This run uses the IHP SG13G2 PDK with a modified .lib file. The gates' delay, capacitance and power values were changed, so the results differ from those of the original IHP SG13G2. The other PDK files (.lef, .gds, wire RC) are unchanged.

**src/rtl/input_conditioner.sv**
```systemverilog
// Multi-channel input conditioner: N-flop synchronizer, sample-tick debouncer
// and registered rising/falling edge pulses per channel.
`timescale 1ns/1ps
module input_conditioner #(
  parameter int WIDTH          = 1,
  parameter int SYNC_STAGES    = 2,
  parameter int SAMPLE_CNT_MAX = 62500,
  parameter int PULSE_CNT_MAX  = 200
) (
  input  logic             clk,
  input  logic             rst,
  input  logic [WIDTH-1:0] async_signal,
  output logic [WIDTH-1:0] sync_signal,
  output logic [WIDTH-1:0] debounced_signal,
  output logic [WIDTH-1:0] rising_pulse,
  output logic [WIDTH-1:0] falling_pulse
);

  localparam int SCNT_W = (SAMPLE_CNT_MAX > 1) ? $clog2(SAMPLE_CNT_MAX) : 1;
  localparam int PCNT_W = (PULSE_CNT_MAX > 1) ? $clog2(PULSE_CNT_MAX + 1) : 1;
  localparam logic [SCNT_W-1:0] SCNT_LAST = SCNT_W'(SAMPLE_CNT_MAX - 1);
  localparam logic [PCNT_W-1:0] PCNT_LAST = PCNT_W'(PULSE_CNT_MAX - 1);

  if (SYNC_STAGES < 2) begin : g_bad_sync
    $error("input_conditioner: SYNC_STAGES must be >= 2");
  end
  if (SAMPLE_CNT_MAX < 1) begin : g_bad_sample
    $error("input_conditioner: SAMPLE_CNT_MAX must be >= 1");
  end
  if (PULSE_CNT_MAX < 1) begin : g_bad_pulse
    $error("input_conditioner: PULSE_CNT_MAX must be >= 1");
  end

  logic [SYNC_STAGES-1:0][WIDTH-1:0] sync_q, sync_d;
  logic [SCNT_W-1:0]                 sample_cnt_q, sample_cnt_d;
  logic                              tick;
  logic [WIDTH-1:0]                  deb_q, deb_d;
  logic [WIDTH-1:0]                  rise_q, rise_d;
  logic [WIDTH-1:0]                  fall_q, fall_d;
  logic [WIDTH-1:0]                  toggle;

  // Plain shift chain: stage 0 is the only flop that sees the raw async input.
  always_comb begin
    sync_d = {sync_q[SYNC_STAGES-2:0], async_signal};
  end

  always_comb begin
    tick         = (sample_cnt_q == SCNT_LAST);
    sample_cnt_d = tick ? '0 : sample_cnt_q + 1'b1;
  end

  always_ff @(posedge clk or posedge rst) begin
    if (rst) begin
      sync_q       <= '0;
      sample_cnt_q <= '0;
    end else begin
      sync_q       <= sync_d;
      sample_cnt_q <= sample_cnt_d;
    end
  end

  assign sync_signal = sync_q[SYNC_STAGES-1];

  genvar gi;
  generate
    for (gi = 0; gi < WIDTH; gi++) begin : g_chan
      logic [PCNT_W-1:0] cnt_q, cnt_d;
      logic              mismatch;

      // Any return to the current level restarts filtering from zero.
      always_comb begin
        mismatch = sync_signal[gi] ^ deb_q[gi];
        cnt_d    = cnt_q;
        if (!mismatch) begin
          cnt_d = '0;
        end else if (tick) begin
          cnt_d = (cnt_q == PCNT_LAST) ? '0 : cnt_q + 1'b1;
        end
      end

      assign toggle[gi] = mismatch & tick & (cnt_q == PCNT_LAST);

      always_ff @(posedge clk or posedge rst) begin
        if (rst) begin
          cnt_q <= '0;
        end else begin
          cnt_q <= cnt_d;
        end
      end
    end
  endgenerate

  always_comb begin
    deb_d  = deb_q ^ toggle;
    rise_d = toggle & ~deb_q;
    fall_d = toggle & deb_q;
  end

  always_ff @(posedge clk or posedge rst) begin
    if (rst) begin
      deb_q  <= '0;
      rise_q <= '0;
      fall_q <= '0;
    end else begin
      deb_q  <= deb_d;
      rise_q <= rise_d;
      fall_q <= fall_d;
    end
  end

  assign debounced_signal = deb_q;
  assign rising_pulse     = rise_q;
  assign falling_pulse    = fall_q;

endmodule

```
**config.mk**
```make
export PLATFORM = ihp-sg13g2
export DESIGN_NAME = input_conditioner
export DESIGN_NICKNAME = d
export VERILOG_FILES = /design/src/rtl/input_conditioner.sv
export SDC_FILE = /design/constraint.sdc
export NUM_CORES = 1
export LEC_CHECK = 0
export BUFFER_PORTS_ARGS = -buffer_cell sg13g2_buf_2
export CORE_MARGIN = 25
export CORE_UTILIZATION = 53
export CTS_CLUSTER_DIAMETER = 50
export DETAILED_ROUTE_END_ITERATION = 10
export GPL_ROUTABILITY_DRIVEN = 0
export HOLD_SLACK_MARGIN = 0.02
export LIB_FILES = /design/modified/sg13g2_stdcell_typ_1p20V_25C.lib
export PLACE_DENSITY_LB_ADDON = 0.25
export SKIP_LAST_GASP = 1
export SLEW_MARGIN = 0
export SYNTH_ARGS = -nofsm -noshare
export SYNTH_HDL_FRONTEND = slang
export SYNTH_SLANG_ARGS = --single-unit
```
**constraint.sdc**
```tcl
create_clock -name clk -period 2 [get_ports clk]
set_input_delay 0 -clock clk [delete_from_list [all_inputs] [get_ports clk]]
set_output_delay 0 -clock clk [all_outputs]
set_load 0.03 [all_outputs]
```
**ihp-sg13g2_excerpts/config.mk**
```make
# Excerpt of ihp-sg13g2/config.mk
# A value set with ?= is a default, which the design's own settings replace.
export DONT_USE_CELLS += \
sg13g2_lgcp_1 \
sg13g2_sighold \
sg13g2_slgcp_1 \
sg13g2_dfrbp_2
export CORE_MARGIN ?= 17.5
export PLACE_DENSITY ?= 0.65
export MIN_ROUTING_LAYER    ?= Metal2
export MAX_ROUTING_LAYER    ?= Metal5
```
**ihp-sg13g2_excerpts/tech.lef**
```lef
# Excerpt of ihp-sg13g2/lef/sg13g2_tech.lef
LAYER Metal2
  TYPE ROUTING ;
  DIRECTION VERTICAL ;
  PITCH 0.48 ;
  WIDTH 0.20 ;
END Metal2
LAYER Metal3
  TYPE ROUTING ;
  DIRECTION HORIZONTAL ;
  PITCH 0.42 ;
  WIDTH 0.20 ;
END Metal3
LAYER Metal4
  TYPE ROUTING ;
  DIRECTION VERTICAL ;
  PITCH 0.48 ;
  WIDTH 0.20 ;
END Metal4
LAYER Metal5
  TYPE ROUTING ;
  DIRECTION HORIZONTAL ;
  PITCH 0.42 ;
  WIDTH 0.20 ;
END Metal5
# Excerpt of ihp-sg13g2/lef/sg13g2_stdcell.lef
SITE CoreSite
  CLASS CORE ;
  SIZE 0.48 BY 3.78 ;
END CoreSite
```
**ihp-sg13g2_excerpts/setRC.tcl**
```tcl
# Excerpt of ihp-sg13g2/setRC.tcl
# Resistance in kohm and capacitance in pF, per um of wire. Final timing uses extracted values instead.
set_layer_rc -layer Metal2 -resistance 2.53519E-03 -capacitance 1.69121E-04
set_layer_rc -layer Metal3 -resistance 1.54329E-03 -capacitance 1.82832E-04
set_layer_rc -layer Metal4 -resistance 6.31424E-04 -capacitance 1.66454E-04
set_layer_rc -layer Metal5 -resistance 6.84051E-04 -capacitance 8.57431E-05
set_wire_rc -signal -resistance 2.07259E-03 -capacitance 1.73072E-04
set_wire_rc -clock -resistance 2.48603E-03 -capacitance 1.44812E-04
```
**ihp-sg13g2_excerpts/modified/cells.lib**
```liberty
/* modified .lib: these are not the original PDK's values */
/* An excerpt, not the whole library; the values are the modified ones that the flow read. Cells:
   for some kinds of gate, the type with the most instances after synthesis (run 1). It also covers
   part of the worst setup path after layout (run 1). Delay tables are given for some arcs of that
   path, cut to the rows and columns near its slews and loads. Of an arc's conditions, only those
   that set its delay on the path are kept. The other tables are samples, cut to their first index
   points. Other cells, attributes and tables are omitted. */
/* /design/modified/sg13g2_stdcell_typ_1p20V_25C.lib (modified) */
library (sg13g2_stdcell_typ_1p20V_25C) {
  delay_model : table_lookup;
  capacitive_load_unit (1,pf);
  leakage_power_unit : "1pW";
  time_unit : "1ns";
  voltage_unit : "1V";
  input_threshold_pct_fall : 50;
  input_threshold_pct_rise : 50;
  nom_voltage : 1.2;
  output_threshold_pct_fall : 50;
  output_threshold_pct_rise : 50;
  slew_lower_threshold_pct_fall : 20;
  slew_lower_threshold_pct_rise : 20;
  slew_upper_threshold_pct_fall : 80;
  slew_upper_threshold_pct_rise : 80;
  power_lut_template (POWER_7x7ds1) {
    variable_1 : input_transition_time;
    variable_2 : total_output_net_capacitance;
  }
  lu_table_template (TIMING_DELAY_7x7ds1) {
    variable_1 : input_net_transition;
    variable_2 : total_output_net_capacitance;
  }
  power_lut_template (passive_POWER_7x1ds1) {
    variable_1 : input_transition_time;
  }
  cell (sg13g2_a21oi_1) {
    area : 9.072;
    cell_leakage_power : 127.069;
    pin (Y) {
      direction : "output";
      function : "!((A1*A2)+B1)";
      max_capacitance : 0.3;
      timing () {
        related_pin : "A1";
        timing_sense : negative_unate;
        timing_type : combinational;
        cell_rise (TIMING_DELAY_7x7ds1) {
          index_1 ("0.0186, 0.0966, 0.174");
          index_2 ("0.001, 0.0234, 0.039");
          values ( \
            "0.050663, 0.192999, 0.290235", \
            "0.0784596, 0.228055, 0.325749", \
            "0.0936755, 0.257528, 0.356465" \
          );
        }
      }
    }
    pin (A1) {
      direction : "input";
      capacitance : 0.0039181;
      rise_capacitance : 0.0038817;
      fall_capacitance : 0.0039545;
    }
    pin (A2) {
      direction : "input";
      capacitance : 0.00396434;
      rise_capacitance : 0.00402457;
      fall_capacitance : 0.00390411;
    }
    pin (B1) {
      direction : "input";
      capacitance : 0.00374178;
      rise_capacitance : 0.00383344;
      fall_capacitance : 0.00365013;
    }
  }
  cell (sg13g2_and4_1) {
    area : 14.5152;
    cell_leakage_power : 82.0309;
    pin (X) {
      direction : "output";
      function : "(A*B*C*D)";
      max_capacitance : 0.3;
      timing () {
        related_pin : "A";
        timing_sense : positive_unate;
        timing_type : combinational;
        cell_rise (TIMING_DELAY_7x7ds1) {
          index_1 ("0.0186, 0.0966, 0.174");
          index_2 ("0.001, 0.0234, 0.039");
          values ( \
            "0.191155, 0.330372, 0.406926", \
            "0.241685, 0.382054, 0.458472", \
            "0.282954, 0.424864, 0.501791" \
          );
        }
      }
    }
    pin (A) {
      direction : "input";
      capacitance : 0.00289112;
      rise_capacitance : 0.00287481;
      fall_capacitance : 0.00290743;
    }
    pin (B) {
      direction : "input";
      capacitance : 0.00304486;
      rise_capacitance : 0.00308692;
      fall_capacitance : 0.0030028;
    }
    pin (C) {
      direction : "input";
      capacitance : 0.00303925;
      rise_capacitance : 0.00309266;
      fall_capacitance : 0.00298584;
    }
    pin (D) {
      direction : "input";
      capacitance : 0.00304896;
      rise_capacitance : 0.00311389;
      fall_capacitance : 0.00298402;
    }
  }
  cell (sg13g2_buf_1) {
    area : 7.2576;
    cell_leakage_power : 126.865;
    pin (X) {
      direction : "output";
      function : "A";
      max_capacitance : 0.3;
      timing () {
        related_pin : "A";
        timing_sense : positive_unate;
        timing_type : combinational;
        cell_fall (TIMING_DELAY_7x7ds1) {
          index_1 ("0.0966, 0.174");
          index_2 ("0.0234, 0.039, 0.0648");
          values ( \
            "0.196148, 0.244377, 0.323645", \
            "0.22558, 0.27396, 0.353439" \
          );
        }
      }
    }
    pin (A) {
      direction : "input";
      capacitance : 0.0028066;
      rise_capacitance : 0.00284299;
      fall_capacitance : 0.00277022;
    }
  }
  cell (sg13g2_dfrbpq_1) {
    area : 48.9888;
    cell_leakage_power : 377.782;
    pin (Q) {
      direction : "output";
      function : "IQ";
      max_capacitance : 0.3;
      timing () {
        related_pin : "CLK";
        timing_sense : non_unate;
        timing_type : rising_edge;
        cell_fall (TIMING_DELAY_7x7ds1) {
          index_1 ("0.0186, 0.0966");
          index_2 ("0.001, 0.0234, 0.039, 0.0648");
          values ( \
            "0.168171, 0.227939, 0.265667, 0.327936", \
            "0.209164, 0.26907, 0.306947, 0.369184" \
          );
        }
      }
    }
    pin (CLK) {
      direction : "input";
      capacitance : 0.00243732;
      rise_capacitance : 0.00261303;
      fall_capacitance : 0.00223232;
      internal_power () {
        rise_power (passive_POWER_7x1ds1) {
          index_1 ("0.0186, 0.0966");
          values ( \
            "0.0118201, 0.0114067" \
          );
        }
      }
    }
    pin (D) {
      direction : "input";
      capacitance : 0.00124927;
      rise_capacitance : 0.00124039;
      fall_capacitance : 0.00125815;
    }
    pin (RESET_B) {
      direction : "input";
      capacitance : 0.00447626;
      rise_capacitance : 0.004485;
      fall_capacitance : 0.00446897;
    }
    ff (IQ,IQN) {
      clear : "RESET_B'";
      clocked_on : "CLK";
      next_state : "D";
    }
  }
  cell (sg13g2_inv_1) {
    area : 5.4432;
    cell_leakage_power : 39.692;
    pin (Y) {
      direction : "output";
      function : "!(A)";
      max_capacitance : 0.3;
      timing () {
        related_pin : "A";
        timing_sense : negative_unate;
        timing_type : combinational;
        cell_rise (TIMING_DELAY_7x7ds1) {
          index_1 ("0.0186, 0.0966");
          index_2 ("0.001, 0.0234");
          values ( \
            "0.0341374, 0.140929", \
            "0.0661234, 0.211449" \
          );
        }
      }
    }
    pin (A) {
      direction : "input";
      capacitance : 0.00364166;
      rise_capacitance : 0.00370738;
      fall_capacitance : 0.00357595;
    }
  }
  cell (sg13g2_mux2_1) {
    area : 18.144;
    cell_leakage_power : 201.998;
    pin (X) {
      direction : "output";
      function : "(!S*A0)+(S*A1)";
      max_capacitance : 0.3;
      timing () {
        related_pin : "A0";
        timing_sense : positive_unate;
        timing_type : combinational;
        cell_rise (TIMING_DELAY_7x7ds1) {
          index_1 ("0.0186, 0.0966, 0.174");
          index_2 ("0.001, 0.0234");
          values ( \
            "0.0832059, 0.157582", \
            "0.120608, 0.195335", \
            "0.14606, 0.221728" \
          );
        }
      }
    }
    pin (A0) {
      direction : "input";
      capacitance : 0.00330885;
      rise_capacitance : 0.00335938;
      fall_capacitance : 0.00325832;
    }
    pin (A1) {
      direction : "input";
      capacitance : 0.00343269;
      rise_capacitance : 0.00348301;
      fall_capacitance : 0.00338236;
    }
    pin (S) {
      direction : "input";
      capacitance : 0.00600987;
      rise_capacitance : 0.00606494;
      fall_capacitance : 0.0059548;
    }
  }
  cell (sg13g2_nand4_1) {
    area : 10.8864;
    cell_leakage_power : 77.836;
    pin (Y) {
      direction : "output";
      function : "!(A*B*C*D)";
      max_capacitance : 0.3;
      timing () {
        related_pin : "B";
        timing_sense : negative_unate;
        timing_type : combinational;
        cell_fall (TIMING_DELAY_7x7ds1) {
          index_1 ("0.174, 0.3294, 0.6408");
          index_2 ("0.001, 0.0234");
          values ( \
            "0.145575, 0.39261", \
            "0.179132, 0.462203", \
            "0.22636, 0.577699" \
          );
        }
      }
    }
    pin (A) {
      direction : "input";
      capacitance : 0.00344524;
      rise_capacitance : 0.00348296;
      fall_capacitance : 0.0034075;
    }
    pin (B) {
      direction : "input";
      capacitance : 0.00361241;
      rise_capacitance : 0.00372838;
      fall_capacitance : 0.00349643;
    }
    pin (C) {
      direction : "input";
      capacitance : 0.00363488;
      rise_capacitance : 0.0037661;
      fall_capacitance : 0.00350366;
    }
    pin (D) {
      direction : "input";
      capacitance : 0.00359921;
      rise_capacitance : 0.00374552;
      fall_capacitance : 0.0034529;
    }
  }
  cell (sg13g2_nor2_1) {
    area : 7.2576;
    cell_leakage_power : 45.6079;
    pin (Y) {
      direction : "output";
      function : "!(A+B)";
      max_capacitance : 0.3;
      timing () {
        related_pin : "B";
        timing_sense : negative_unate;
        timing_type : combinational;
        cell_fall (TIMING_DELAY_7x7ds1) {
          index_1 ("0.174, 0.3294");
          index_2 ("0.001, 0.0234");
          values ( \
            "0.0981785, 0.277483", \
            "0.123965, 0.370006" \
          );
        }
      }
      internal_power () {
        related_pin : "B";
        rise_power (POWER_7x7ds1) {
          index_1 ("0.0186, 0.0966");
          index_2 ("0.001, 0.0234, 0.039");
          values ( \
            "0.00304878, 0.00361903, 0.00362245", \
            "0.00293493, 0.00327331, 0.00332179" \
          );
        }
      }
    }
    pin (A) {
      direction : "input";
      capacitance : 0.00392248;
      rise_capacitance : 0.00388571;
      fall_capacitance : 0.00395924;
    }
    pin (B) {
      direction : "input";
      capacitance : 0.00376559;
      rise_capacitance : 0.00386067;
      fall_capacitance : 0.00367049;
    }
  }
  cell (sg13g2_nor3_1) {
    area : 9.072;
    pin (Y) {
      direction : "output";
      function : "!(A+B+C)";
      max_capacitance : 0.3;
      timing () {
        related_pin : "C";
        timing_sense : negative_unate;
        timing_type : combinational;
        cell_rise (TIMING_DELAY_7x7ds1) {
          index_1 ("0.0186, 0.0966, 0.174");
          index_2 ("0.001, 0.0234");
          values ( \
            "0.098946, 0.460625", \
            "0.14387, 0.513576", \
            "0.173516, 0.568165" \
          );
        }
      }
    }
    pin (A) {
      direction : "input";
      capacitance : 0.00388416;
      rise_capacitance : 0.00383147;
      fall_capacitance : 0.00393685;
    }
    pin (B) {
      direction : "input";
      capacitance : 0.00389872;
      rise_capacitance : 0.00388632;
      fall_capacitance : 0.00391113;
    }
    pin (C) {
      direction : "input";
      capacitance : 0.0037394;
      rise_capacitance : 0.00383927;
      fall_capacitance : 0.00363953;
    }
  }
  cell (sg13g2_nor4_2) {
    area : 21.7728;
    pin (Y) {
      direction : "output";
      function : "!(A+B+C+D)";
      max_capacitance : 0.6;
      timing () {
        related_pin : "A";
        timing_sense : negative_unate;
        timing_type : combinational;
        cell_rise (TIMING_DELAY_7x7ds1) {
          index_1 ("0.0186, 0.0966");
          index_2 ("0.001, 0.0468");
          values ( \
            "0.200167, 0.695005", \
            "0.245988, 0.741816" \
          );
        }
      }
    }
    pin (A) {
      direction : "input";
      capacitance : 0.00742896;
      rise_capacitance : 0.00734313;
      fall_capacitance : 0.00751477;
    }
    pin (B) {
      direction : "input";
      capacitance : 0.00737514;
      rise_capacitance : 0.00735275;
      fall_capacitance : 0.00739751;
    }
    pin (C) {
      direction : "input";
      capacitance : 0.00731696;
      rise_capacitance : 0.00735319;
      fall_capacitance : 0.00728072;
    }
    pin (D) {
      direction : "input";
      capacitance : 0.00713882;
      rise_capacitance : 0.0073771;
      fall_capacitance : 0.00690055;
    }
  }
  cell (sg13g2_o21ai_1) {
    area : 9.072;
    cell_leakage_power : 149.435;
    pin (Y) {
      direction : "output";
      function : "!((A1+A2)*B1)";
      max_capacitance : 0.3;
      timing () {
        related_pin : "A1";
        timing_sense : negative_unate;
        timing_type : combinational;
        cell_rise (TIMING_DELAY_7x7ds1) {
          index_1 ("0.0186, 0.0966, 0.174");
          index_2 ("0.001, 0.0234");
          values ( \
            "0.120315, 0.402529", \
            "0.171627, 0.460858", \
            "0.204991, 0.510777" \
          );
        }
      }
    }
    pin (A1) {
      direction : "input";
      capacitance : 0.00306811;
      rise_capacitance : 0.0031524;
      fall_capacitance : 0.00298382;
    }
    pin (A2) {
      direction : "input";
      capacitance : 0.00303995;
      rise_capacitance : 0.00321006;
      fall_capacitance : 0.00286983;
    }
    pin (B1) {
      direction : "input";
      capacitance : 0.00292076;
      rise_capacitance : 0.00300265;
      fall_capacitance : 0.00283887;
    }
  }
  cell (sg13g2_or2_1) {
    area : 9.072;
    cell_leakage_power : 64.3412;
    pin (X) {
      direction : "output";
      function : "(A+B)";
      max_capacitance : 0.3;
      timing () {
        related_pin : "A";
        timing_sense : positive_unate;
        timing_type : combinational;
        cell_rise (TIMING_DELAY_7x7ds1) {
          index_1 ("0.0186, 0.0966");
          index_2 ("0.001, 0.0234, 0.039");
          values ( \
            "0.0873684, 0.189629, 0.25695", \
            "0.144972, 0.248043, 0.315447" \
          );
        }
      }
    }
    pin (A) {
      direction : "input";
      capacitance : 0.00293781;
      rise_capacitance : 0.00292657;
      fall_capacitance : 0.00294905;
    }
    pin (B) {
      direction : "input";
      capacitance : 0.00273357;
      rise_capacitance : 0.00279526;
      fall_capacitance : 0.00267187;
    }
  }
  cell (sg13g2_xnor2_1) {
    area : 14.5152;
    cell_leakage_power : 144.128;
    pin (Y) {
      direction : "output";
      function : "!(A^B)";
      max_capacitance : 0.3;
      timing () {
        related_pin : "B";
        timing_sense : positive_unate;
        timing_type : combinational;
        when : "A";
        cell_rise (TIMING_DELAY_7x7ds1) {
          index_1 ("0.174, 0.3294");
          index_2 ("0.001, 0.0234");
          values ( \
            "0.23119, 0.362718", \
            "0.288483, 0.424754" \
          );
        }
      }
      internal_power () {
        related_pin : "B";
        rise_power (POWER_7x7ds1) {
          index_1 ("0.0186, 0.0966");
          index_2 ("0.001, 0.0234, 0.039");
          values ( \
            "0.00986378, 0.00982278, 0.009599", \
            "0.00944566, 0.00964115, 0.00959364" \
          );
        }
      }
    }
    pin (A) {
      direction : "input";
      capacitance : 0.00668993;
      rise_capacitance : 0.00672943;
      fall_capacitance : 0.00665043;
    }
    pin (B) {
      direction : "input";
      capacitance : 0.00605509;
      rise_capacitance : 0.00608044;
      fall_capacitance : 0.00602974;
    }
  }
}
```
The following results are with the modified .lib, not the original.
Yosys cells after proc, flatten, opt, wreduce, memory -nomap -nowiden
Cells that the tools add are included.
{"block": "word_totals", "in_bits": 3, "out_inout_bits": 4, "regBits": 29}
{"block": "classes", "addsub": 2, "bitwise": 7, "mux": 4, "eq_ne": 3}
{"op": "$mux 8", "n": 3}
{"op": "$add 16x1->16 const B", "n": 1}
{"op": "$eq 16x16->1 const B", "n": 1}
{"op": "$mux 16", "n": 1}
{"op": "$add 8x1->8 const B", "n": 1}
{"op": "$eq 8x8->1 const B", "n": 1}
{"op": "$and 1x1->1", "n": 4}
{"op": "$ne 2x2->1 const B", "n": 1}
{"op": "$xor 1x1->1", "n": 2}
{"op": "$not 1->1", "n": 1}

Logic depth before layout (Yosys ltp)
Gate-level depths: netlist (run 1).
{"block": "logic_depth", "depth_word": 4, "depth_mapped": 6, "ltp_nobuf": 5}

Least setup slack after synthesis (run 1)
No wires, ideal clock.
{"block": "synth_path", "path_kind": "register to register", "from": "register sample_cnt_q[2]", "to": "register g_chan[0].cnt_q[0]", "required_ns": 1.813, "setup_time_ns": 0.187, "synth_period_minus_slack_ns": 2.024, "path_slack_ns": -0.024, "path_stages_with_launch": 6, "n_path_buf": 0, "t_arrival_ns": 1.838, "path_cell_list": "dfrbpq_1 -> nor4_2 -> nand4_1 -> nor2_2 -> xnor2_1 -> nor2_1"}
{"block": "synth_between", "elab_chain_cells": 2}
{"item": "start: declaration", "line_no": "35", "rtl": "logic [SCNT_W-1:0] sample_cnt_q, sample_cnt_d;"}
{"item": "start signal: assignment", "line_no": "58", "rtl": "sample_cnt_q <= sample_cnt_d;"}
{"item": "$eq 16x16->1", "line_no": "48", "rtl": "tick = (sample_cnt_q == SCNT_LAST);"}
{"item": "$ne 2x2->1 (no line)"}
{"item": "end signal: assignment", "line_no": "87", "rtl": "cnt_q <= cnt_d;"}
{"item": "end: declaration", "line_no": "67", "rtl": "logic [PCNT_W-1:0] cnt_q, cnt_d;"}
No other way between the ends.
A chain may end at the register's enable or synchronous reset.

Worst setup path in the final report (run 1)
{"block": "layout_path", "from": "register sample_cnt_q[2]", "to": "register g_chan[0].cnt_q[2]"}
Same word-level chain as after synthesis.

Use of the excerpt's cells after synthesis (run 1)
{"lib_cell": "dfrbpq_1", "n": 29, "area_um2": 1420.7}
{"lib_cell": "nor2_1", "n": 16, "area_um2": 116.1}
{"lib_cell": "xnor2_1", "n": 14, "area_um2": 203.2}
{"lib_cell": "nand4_1", "n": 8, "area_um2": 87.1}
{"lib_cell": "nor3_1", "n": 8, "area_um2": 72.6}
{"lib_cell": "inv_1", "n": 8, "area_um2": 43.5}
{"lib_cell": "a21oi_1", "n": 3, "area_um2": 27.2}
{"lib_cell": "or2_1", "n": 3, "area_um2": 27.2}
{"lib_cell": "mux2_1", "n": 2, "area_um2": 36.3}
{"lib_cell": "and4_1", "n": 2, "area_um2": 29.0}
{"lib_cell": "o21ai_1", "n": 2, "area_um2": 18.1}
{"lib_cell": "nor4_2", "n": 1, "area_um2": 21.8}
{"lib_cell": "buf_1", "n": 1, "area_um2": 7.3}
{"lib_cell": "other types (11)", "n": 31, "area_um2": 326.6}
{"lib_cell": "all cells", "n": 128, "area_um2": 2436.7}

Worst setup path after layout (run 1), arc by arc
Extracted parasitics: loads include the wires, and delays are computed at the effective capacitance, not at the whole load.
{"block": "layout_launch", "path_kind": "register to register", "launch_clk_at_ns": 0.3404}
{"lib_cell": "dfrbpq_1", "arc": "CLK -> Q", "edge_in_out": "rise -> fall", "input_wire_delay_ns": 0.0000, "input_transition_ns": 0.0617, "output_load_pF": 0.0255, "cell_delay_ns": 0.2556}
{"lib_cell": "nor4_2", "arc": "A -> Y", "edge_in_out": "fall -> rise", "input_wire_delay_ns": 0.0002, "input_transition_ns": 0.0915, "output_load_pF": 0.0089, "cell_delay_ns": 0.3285}
{"lib_cell": "nand4_1", "arc": "B -> Y", "edge_in_out": "rise -> fall", "input_wire_delay_ns": 0.0001, "input_transition_ns": 0.2562, "output_load_pF": 0.0056, "cell_delay_ns": 0.2179}
{"lib_cell": "buf_1", "arc": "A -> X", "edge_in_out": "fall -> fall", "input_wire_delay_ns": 0.0001, "input_transition_ns": 0.1568, "output_load_pF": 0.0263, "cell_delay_ns": 0.2279}
{"lib_cell": "nor3_1", "arc": "C -> Y", "edge_in_out": "fall -> rise", "input_wire_delay_ns": 0.0002, "input_transition_ns": 0.1223, "output_load_pF": 0.0097, "cell_delay_ns": 0.3003}
{"lib_cell": "xnor2_1", "arc": "B -> Y", "edge_in_out": "rise -> rise", "input_wire_delay_ns": 0.0002, "input_transition_ns": 0.3024, "output_load_pF": 0.0052, "cell_delay_ns": 0.3040}
{"lib_cell": "nor2_1", "arc": "B -> Y", "edge_in_out": "rise -> fall", "input_wire_delay_ns": 0.0000, "input_transition_ns": 0.2241, "output_load_pF": 0.0023, "cell_delay_ns": 0.1184}
{"block": "layout_path_end", "t_arrival_ns": 2.0938, "required_ns": 2.2035, "path_slack_ns": 0.1097}

The following results are with the modified .lib, not the original.
==> results of run 1 <==
state kept, by name, indices dropped and copies added (netlist names):
signal            cells
g_chan.cnt_q          8
falling_pulse         1
sync_signal           1
rising_pulse          1
debounced_signal      1
sync_d                1
sample_cnt_q         16
worst paths after layout:
path	startpoint	endpoint	slack, ns	cells after the start
worst max-delay path	sample_cnt_q[2]$_DFF_PP0_	g_chan[0].cnt_q[2]$_DFFE_PP0P_	0.11	6
worst min-delay path	rst	rising_pulse$_DFF_PP0_	0.15	2
worst max register to register	sample_cnt_q[2]$_DFF_PP0_	g_chan[0].cnt_q[2]$_DFFE_PP0P_	0.11	6
worst min register to register	sync_d[1]$_DFF_PP0_	sync_signal$_DFF_PP0_	0.22	0
max in group asynchronous	rst	sample_cnt_q[13]$_DFF_PP0_	1.44	3
min in group clk	sync_d[1]$_DFF_PP0_	sync_signal$_DFF_PP0_	0.22	0
placed cells by master, fill, tap and decap left out:
master / synthesis / routed
a21oi_1: 3 / 3
and2_1: 2 / 2
and3_1: 2 / 2
and4_1: 2 / 2
buf_1: 1 / 12
buf_2: 0 / 16
dfrbpq_1: 29 / 29
dlygate4sd3_1: 0 / 1
inv_1: 8 / 8
mux2_1: 2 / 2
nand2_1: 8 / 8
nand2b_1: 1 / 1
nand3_1: 5 / 5
nand3b_1: 1 / 1
nand4_1: 8 / 8
nor2_1: 16 / 16
nor2_2: 1 / 1
nor2b_1: 2 / 2
nor3_1: 8 / 8
nor4_2: 1 / 1
o21ai_1: 2 / 2
or2_1: 3 / 3
or3_1: 1 / 1
or4_1: 1 / 1
xnor2_1: 14 / 14
xor2_1: 7 / 7
power by group through the flow:
stage	logic, uW	clock network, uW	registers [uW]
6_report	15.9	233	824
5_1_grt	17.7	269	821
4_1_cts	16.0	236	824
3_5_place_dp	14.8	0	840
3_3_place_gp	14.6	0	840
2_1_floorplan	7.10	0	841
metal layers:
| layer | up-vias | global-route usage (%) |
|---|---|---|
| Metal5 | - | 0 |
| Metal4 | 0 | 0 |
| Metal3 | 10 | 5.86 |
| Metal2 | 446 | 10.1 |
| Metal1 | 507 | - |
area by class of cell:
type	instances	area (um^2)	share of cell area [%]
multi-input cells	90	965	36.0
inverters	8	43.5	1.63
clock buffers	12	103	3.86
repair buffers	17	145	5.42
flip-flops and latches	29	1420	53.0
stage by stage:
step | TNS (ns) | cell area, um^2 | setup slack, ns | utilization [%] | std cells
2_1_floorplan | 0 | 2440 | 0.000266 | - | 128
3_3_place_gp | 0 | 2550 | 0.218 | 59.1 | 142
3_5_place_dp | 0 | 2550 | 0.111 | 59.1 | 142
4_1_cts | 0 | 2670 | 0.0946 | 61.8 | 155
5_1_grt | -0.166 | 2680 | -0.0715 | 62.0 | 156
6_report | 0 | 2680 | 0.110 | 62.0 | 156
worst max-delay path, cell delays in order (launching register included):
cell and delay (ns):
dfrbpq_1 0.26, nor4_2 0.33, nand4_1 0.22, buf_1 0.23, nor3_1 0.30, xnor2_1 0.30, nor2_1 0.12
cells by family (layout without fill, tap and decap cells):
| family | after synthesis | in the layout | synth area share [%] |
|---|---|---|---|
| simple gates | 62 | 62 | 23.8 |
| xor+xnor | 21 | 21 | 12.5 |
| buf+inv | 9 | 37 | 2.08 |
| compound gates | 5 | 5 | 1.86 |
| flops | 29 | 29 | 58.3 |
| mux | 2 | 2 | 1.49 |
what timing repair did:
action | 4_1_cts | 5_1_grt
setup buffers | 0 | 1
endpoints found under the setup margin | 0 | 5
hold buffers | 1 | 0
endpoints found under the hold margin | 1 | 0
gates resized for setup | 0 | 0
==> metrics, run 1 <==
Critical Path Source Type flop; initial antenna violation count 0; initial DRC count 50; crit end category flop; DIE AREA 13900 um^2; Slew headroom 85.9%; CTS tree done; FMAX 0.529 GHz; clk root buf buf_2; Fin. Hold Viols 0; sequential share of power 76.8%; CTS buffer count 9; post-synthesis sequential area ratio 58.3%; Nets 158; via count 963; critical path class flop to flop; Final Cycle Share 94.5%; Clock Latency Late Sink 0.35 ns; CTS Buffer Depth 2; Mapped Area 2440 um^2; Worst-Margin Slew 0.354 ns; commonest cells in the netlist 29 x dfrbpq_1, 16 x nor2_1, 14 x xnor2_1; cell with the most instances after synthesis dfrbpq_1; number of distinct library cells after synthesis 24; max-slew violations 0; drt pass-1 iters 4; WL/cell 21.8 um; status completed; Metal4 WL 56 um; YS warnings 1; Fillers 228; Final Critical Period 1.89 ns; grt ovf 0; chip width 118 um; crit path max fanout 5; post-synthesis area per instance 19.0 um^2; Antenna diodes 0; cell-internal power 933 uW; critical path required time 2.20 ns; number of well taps 0; Antenna Violating Nets Remaining 0; pwr dens 401 nW/um^2; Area contributors post-synth dfrbpq_1 58%, xnor2_1 8.3%, nor2_1 4.8%; max-fanout violation count 0; share of cells above drive strength 1 11.5%; most used flip-flop cell after synthesis dfrbpq_1; Syn Nets 131; Detailed Route WL 3.41 mm; final hold slack 0.149 ns; Metal3 routed WL 1.49 mm; largest net degree at the start of global routing 9; synthesized flop and latch total 29; switching share of power 13.0%; Via density 6.17; Metal2 wire length 1.86 mm; Static Leak 0.118 uW; clk sinks 29; Max rail drop VDD 1.76 mV; clock group share of total power 21.7%; DRC 0; core region area 4320 um^2; Std-Cell Rows 17; WP data arrival 2.09 ns; port bufs 6; # setup viols final 0; global-route wire length before repair 5.85 mm; max_cap viols 0; HP Class input port to asynchronous set/reset pin; CTS H-tree lvls 3; GRT Overall Usage 3.87%; Synth area leader dfrbpq_1; initial core utilization 56.4%; Reg clk slew, reported paths 0.08 ns; Pwr Total 1070 uW; RSZ-0062 raised after global routing yes; post-detail-place hpwl 2.51 mm; number of global-route vias before repair 982; DR top layer Metal4; NetSw 140 uW; Synth top area share 58.3%; Post-Synthesis Cells 128; Gate power share 1.5%; Layout area overhead 9.90%; Ports 7; Die H 118 um; clk_skew 0.0129 ns
Note: power is estimated with default switching activity, not from simulation.
==> run 2, diff against run 1 <==
- ABC_AREA: not set -> 1
The following results are with the modified .lib, not the original.
==> run 2 against run 1 <==
Compared with the run above: critical path depth up 5; critical path type unchanged; the flow now finishes with violations (setup timing); register-to-register slack worse by 0.13 ns; critical endpoint is now sample_cnt_q[15]$_DFF_PP0_; flip-flop and latch count unchanged; worst setup slack worse by 0.13 ns.
==> metrics, run 2 <==
status finished, violations left; failing checks setup timing; top flop regs sample_cnt_q x16, g_chan.cnt_q x8; Final Critical Period 2.02 ns (+0.128 ns); Fillers 222 (-2.6%); initial DRC count 81 (+62%); number of distinct library cells after synthesis 21 (-13%); max-fanout violation count 0 (unchanged); number of global-route vias before repair 1136 (+16%); number of well taps 0 (unchanged); drt pass-1 iters 4 (unchanged); Synth top area share 58.6% (+0.26 points); Fin. Hold Viols 0 (unchanged); HP Class input port to asynchronous set/reset pin; initial antenna violation count 0 (unchanged); Reg clk slew, reported paths 0.08 ns (about the same); RSZ-0062 raised after global routing yes; placed insts 176 (+24%); global-route wire length before repair 6.47 mm (+11%); critical path class flop to flop; Mapped Area 2430 um^2 (-0.45%); most frequent cells in the layout 33 x buf_1, 31 x inv_1, 26 x dfrbpq_1, 19 x nand2_1, 17 x buf_2; CTS H-tree lvls 3 (unchanged); WP data arrival 2.26 ns (+0.17 ns); clk root buf buf_2; Slew headroom 87.8% (+2.0 points); CTS Buffer Depth 2 (unchanged); max FFs per register 16 (unchanged); Max rail drop VDD 4.26 mV (+140%); post-synthesis sequential area ratio 58.6% (+0.26 points); YS warnings 1 (unchanged); Critical Path Source Type flop; WL/cell 19.0 um (-13%); placement-stage cell area 2640 um^2 (+3.6%); synthesized flop and latch total 29 (unchanged); flip-flop and latch area 1430 um^2 (+0.38%); clk sinks 29 (unchanged); DRC 0 (unchanged); crit path max fanout 3 (-2); Ports 7 (unchanged); Antenna Violating Nets Remaining 0 (unchanged); Synth area leader dfrbpq_1; grt ovf 0 (unchanged); post-detail-place hpwl 2.69 mm (+7.4%); Antenna diodes 0 (unchanged); FMAX 0.495 GHz (-6.3%); Pwr Total 1110 uW (+3.2%); initial core utilization 56.2% (-0.25 points); Multi-input gate area 855 um^2 (-11%); # setup viols final 1 (+1); cell with the most instances after synthesis inv_1; clk_skew 0.0176 ns (+0.00474 ns); largest net degree at the start of global routing 9 (unchanged); Nets 197 (+25%); commonest cells in the netlist 31 x inv_1, 29 x dfrbpq_1, 20 x nand2_1; Area contributors post-synth dfrbpq_1 59%, inv_1 7.0%, nand2_1 6.0%; slack of the critical path -0.0182 ns (-0.128 ns); pwr dens 386 nW/um^2 (-3.6%); Final Cycle Share 101% (+6.4 points); Std-Cell Rows 17 (unchanged); via count 1084 (+13%); Worst-Margin Slew 0.305 ns (-0.0489 ns); max-slew violations 0 (unchanged); DIE AREA 13800 um^2 (-0.25%); CTS buffer count 9 (unchanged); share of cells above drive strength 1 14.6% (+3.0 points); port bufs 6 (unchanged); max_cap viols 0 (unchanged); CTS tree done; crit end category flop; critical path required time 2.24 ns (+0.04 ns); GRT Overall Usage 4.28% (+0.40 points); post-layout util 66.4% (+4.4 points); Syn Nets 151 (+15%); chip width 118 um (-0.13%); Die H 118 um (-0.13%); Via density 5.45 (-12%); post-synthesis area per instance 16.4 um^2 (-14%); Biggest register sample_cnt_q; most used flip-flop cell after synthesis dfrbpq_1; Detailed Route WL 3.78 mm (+11%); Clock Latency Late Sink 0.36 ns (about the same); commonest non-fill, non-tap cell in the layout buf_1; Design Area, Final 2870 um^2 (+7.0%); Layout area overhead 18.2%; Post-Synthesis Cells 148 (+16%); Final Non-Filler Cells 199 (+28%); Static Leak 0.108 uW (-8.4%); core region area 4320 um^2 (unchanged)
-- run 2: critical path, stage by stage (launching register included) --
cell	delay [ns]
dfrbpq_2	0.23
nand3_1	0.15
inv_2	0.09
nand4_1	0.20
nor2b_2	0.17
nand4_1	0.20
buf_2	0.19
nor2b_2	0.12
nand4_1	0.26
nand2b_1	0.18
nand2_1	0.07
inv_1	0.05
-- run 2: power by group --
group	internal, uW	switching [uW]
Combinational	6.72	13.0
Sequential	823	0.897
Clock	127	136
Total	957	150
-- run 2: cells by family (layout without fill, tap and decap cells) --
group	count (synthesis)	count (layout)	synth area share, %
and+or+nand+nor	64	64	23.4
buffers and inverters	32	83	7.26
muxes	1	1	0.748
DFF	29	29	58.6
AOI/OAI and AO/OA	16	16	6.43
xor gates and xnor gates	6	6	3.59
-- run 2: layout make-up --
cell class / count / area share (%)
clock buffer: 16 / 4.62
inverter: 32 / 6.14
multi-input combinational: 87 / 29.8
sequential: 29 / 49.7
timing repair buffer: 35 / 9.68
-- run 2: what timing repair did --
| action | 4_1_cts | 5_1_grt |
|---|---|---|
| resized for setup | 0 | 6 |
| pin swaps | 2 | 4 |
| hold endpoints to repair | 1 | 0 |
| setup endpoints to repair | 3 | 11 |
| setup buffers | 4 | 2 |
| hold buffers | 1 | 0 |
-- run 2: worst paths after layout --
check                                     startpoint                          to  slack, ns  depth (start not counted)
setup / recovery           sample_cnt_q[2]$_DFF_PP0_  sample_cnt_q[15]$_DFF_PP0_      -0.02                         11
hold / removal                                   rst  sample_cnt_q[15]$_DFF_PP0_       0.15                          2
setup reg to reg           sample_cnt_q[2]$_DFF_PP0_  sample_cnt_q[15]$_DFF_PP0_      -0.02                         11
hold reg to reg                  sync_d[1]$_DFF_PP0_       sync_signal$_DFF_PP0_       0.22                          0
max in group asynchronous                        rst   sample_cnt_q[9]$_DFF_PP0_       1.42                          3
min in group clk                 sync_d[1]$_DFF_PP0_       sync_signal$_DFF_PP0_       0.22                          0
-- run 2: metrics by stage --
step	setup TNS, ns	setup WS (ns)	hold slack (ns)
2_1_floorplan	-0.417	-0.159	0.0351
3_3_place_gp	-0.0420	-0.0420	0.118
3_5_place_dp	-0.202	-0.104	0.119
4_1_cts	0	0.0190	0.138
5_1_grt	-0.877	-0.203	0.133
6_report	-0.0182	-0.0182	0.151
-- run 2: metal layers --
layer | up-vias | GRT usage [%] | wire (um)
Metal1 | 600 | - | -
Metal4 | 0 | 0.471 | 174
Metal2 | 454 | 11.0 | 2130
Metal3 | 30 | 6.24 | 1480
Metal5 | - | 0 | 0
==> run 3, diff against run 2 <==
- ABC_AREA: 1 -> not set
- SKIP_CTS_REPAIR_TIMING: not set -> 1
The following results are with the modified .lib, not the original.
==> run 3 against run 2 <==
Compared with the run above: the flow now finishes without violations; via count fell by 10%; clock skew fell by 0.0047 ns; sequential share of layout area rose by 3.3 points; die area rose by 0.26%; count of clock-buffer cells in the layout fell by 4; design area fell by 6.6%; worst setup slack improved by 0.13 ns; critical path depth fell by 5; critical path type unchanged; highest routed layer is now Metal5.
==> metrics, run 3 (synthesis results as in run 1) <==
status completed; clk root buf buf_2; pwr dens 401 nW/um^2 (+3.7%); FF-to-FF End g_chan[0].cnt_q[2]$_DFFE_PP0P_; global-route wire length before repair 5.86 mm (-9.4%); Slew headroom 85.9% (-2.0 points); slowest stage cell, crit path nor4_2; FMAX 0.528 GHz (+6.6%); Layout area overhead 9.90%; Reg clk slew, reported paths 0.08 ns (about the same); critical path class flop to flop; commonest non-fill, non-tap cell in the layout dfrbpq_1; DRC 0 (unchanged); CTS Buffer Depth 2 (unchanged); max incr delay on CP 0.33 ns (+0.07 ns); Top Family by Delay on Critical Path simple AND/OR/NAND/NOR gates; flop-to-flop setup slack 0.11 ns (+0.13 ns); max FFs per register 16 (unchanged); worst path buffer plus inverter count 1 (-2); number of global-route vias before repair 978 (-14%); crit end category flop; initial antenna violation count 0 (unchanged); Final Cycle Share 94.6% (-6.3 points); Ports 7 (unchanged); Nets 158 (-20%); DIE AREA 13900 um^2 (+0.26%); sequential share of power 76.8% (+2.4 points); Max rail drop VDD 1.76 mV (-59%); Via density 6.24 (+15%); RSZ-0062 raised after global routing yes; share of cells above drive strength 1 11.5% (-3.0 points); Fillers 228 (+2.7%); Clock Latency Late Sink 0.35 ns (about the same); Std-Cell Rows 17 (unchanged); largest net degree at the start of global routing 9 (unchanged); max-fanout violation count 0 (unchanged); max-slew violations 0 (unchanged); Antenna Violating Nets Remaining 0 (unchanged); clk sinks 29 (unchanged); Multi-input gate area 965 um^2 (+13%); most frequent cells in the layout 29 x dfrbpq_1, 16 x nor2_1, 16 x buf_2, 14 x xnor2_1, 12 x buf_1; WP data arrival 2.10 ns (-0.16 ns); cell-internal power 933 uW (-2.5%); reg-to-reg startpoint sample_cnt_q[2]$_DFF_PP0_; Gate power share 1.5% (-0.3 points); CTS tree done; core region area 4320 um^2 (unchanged); switching share of power 13.0% (-0.52 points); WL/cell 21.8 um (+15%); worst-path cell chain nor4_2 -> nand4_1 -> buf_1 -> nor3_1 -> xnor2_1 -> nor2_1; Final Non-Filler Cells 156 (-22%); grt ovf 0 (unchanged); top flop regs sample_cnt_q x16, g_chan.cnt_q x8; via count 974 (-10%); Antenna diodes 0 (unchanged); # setup viols final 0 (-1); Critical Path Source Type flop; drt pass-1 iters 4 (unchanged); flip-flop and latch area 1420 um^2 (-0.38%); GRT Overall Usage 3.88% (-0.40 points); CTS H-tree lvls 3 (unchanged); clock group share of total power 21.7% (-2.1 points); initial DRC count 63 (-22%); port bufs 6 (unchanged); CTS buffer count 9 (unchanged); HP Class input port to asynchronous set/reset pin; Die H 118 um (+0.13%); chip width 118 um (+0.13%); number of well taps 0 (unchanged); crit path max fanout 5 (+2); NetSw 140 uW (-6.9%); Detailed Route WL 3.40 mm (-9.9%); initial core utilization 56.4% (+0.25 points); clk_skew 0.0129 ns (-0.00472 ns); critical path required time 2.20 ns (-0.04 ns); post-detail-place hpwl 2.51 mm (-6.9%); Static Leak 0.118 uW (+9.1%); Worst-Margin Slew 0.354 ns (+0.0489 ns); Final Critical Period 1.89 ns (-0.126 ns); Fin. Hold Viols 0 (unchanged); Register-to-Register Path Depth 6 (-5); setup TNS 0 ns (+0.0182 ns); placed insts 142 (-19%); max_cap viols 0 (unchanged); Biggest register sample_cnt_q
[run 3: cell type report]
class | instances | share of cell area (%)
Sequential cell | 29 | 53.0
Multi-Input combinational cell | 90 | 36.0
Timing Repair Buffer | 17 | 5.42
Clock buffer | 12 | 3.86
Inverter | 8 | 1.63
[run 3: power by group through the flow]
stage	Combinational [uW]	Sequential [uW]	Clock, uW
detailed placement	14.8	840	0
global placement	14.6	840	0
finish	15.9	824	233
floorplan	7.10	841	0
global route	17.7	821	269
CTS	14.8	824	236
[run 3: worst max-delay path by stage]
stage / startpoint / to / slack [ns] / depth (start not counted)
detailed placement: sample_cnt_q[2]$_DFF_PP0_ / g_chan[0].cnt_q[0]$_DFFE_PP0P_ / 0.11 / 6
CTS: sample_cnt_q[2]$_DFF_PP0_ / g_chan[0].cnt_q[0]$_DFFE_PP0P_ / 0.09 / 6
finish: sample_cnt_q[2]$_DFF_PP0_ / g_chan[0].cnt_q[2]$_DFFE_PP0P_ / 0.11 / 6
global route: sample_cnt_q[2]$_DFF_PP0_ / g_chan[0].cnt_q[2]$_DFFE_PP0P_ / -0.07 / 6
global placement: sample_cnt_q[2]$_DFF_PP0_ / g_chan[0].cnt_q[4]$_DFFE_PP0P_ / 0.22 / 6
floorplan: sample_cnt_q[2]$_DFF_PP0_ / g_chan[0].cnt_q[0]$_DFFE_PP0P_ / 0.0003 / 5
[run 3: stage by stage]
step	hold slack, ns	instance area [um^2]	setup WS (ns)	utilization (%)	power (uW)
finish	0.153	2680	0.107	62.0	1070
global route	0.154	2680	-0.0715	62.0	1110
CTS	-0.242	2650	0.0946	61.5	1070
detailed placement	0.119	2550	0.111	59.1	855
global placement	0.118	2550	0.218	59.1	855
floorplan	0.0351	2440	0.000266	-	849
[run 3: per-layer routing]
| layer | vias to the layer above | wire length (um) | global-route usage [%] |
|---|---|---|---|
| Metal5 | - | 6 | 0 |
| Metal4 | 2 | 31 | 0 |
| Metal3 | 12 | 1480 | 5.89 |
| Metal2 | 454 | 1880 | 10.1 |
| Metal1 | 506 | - | - |
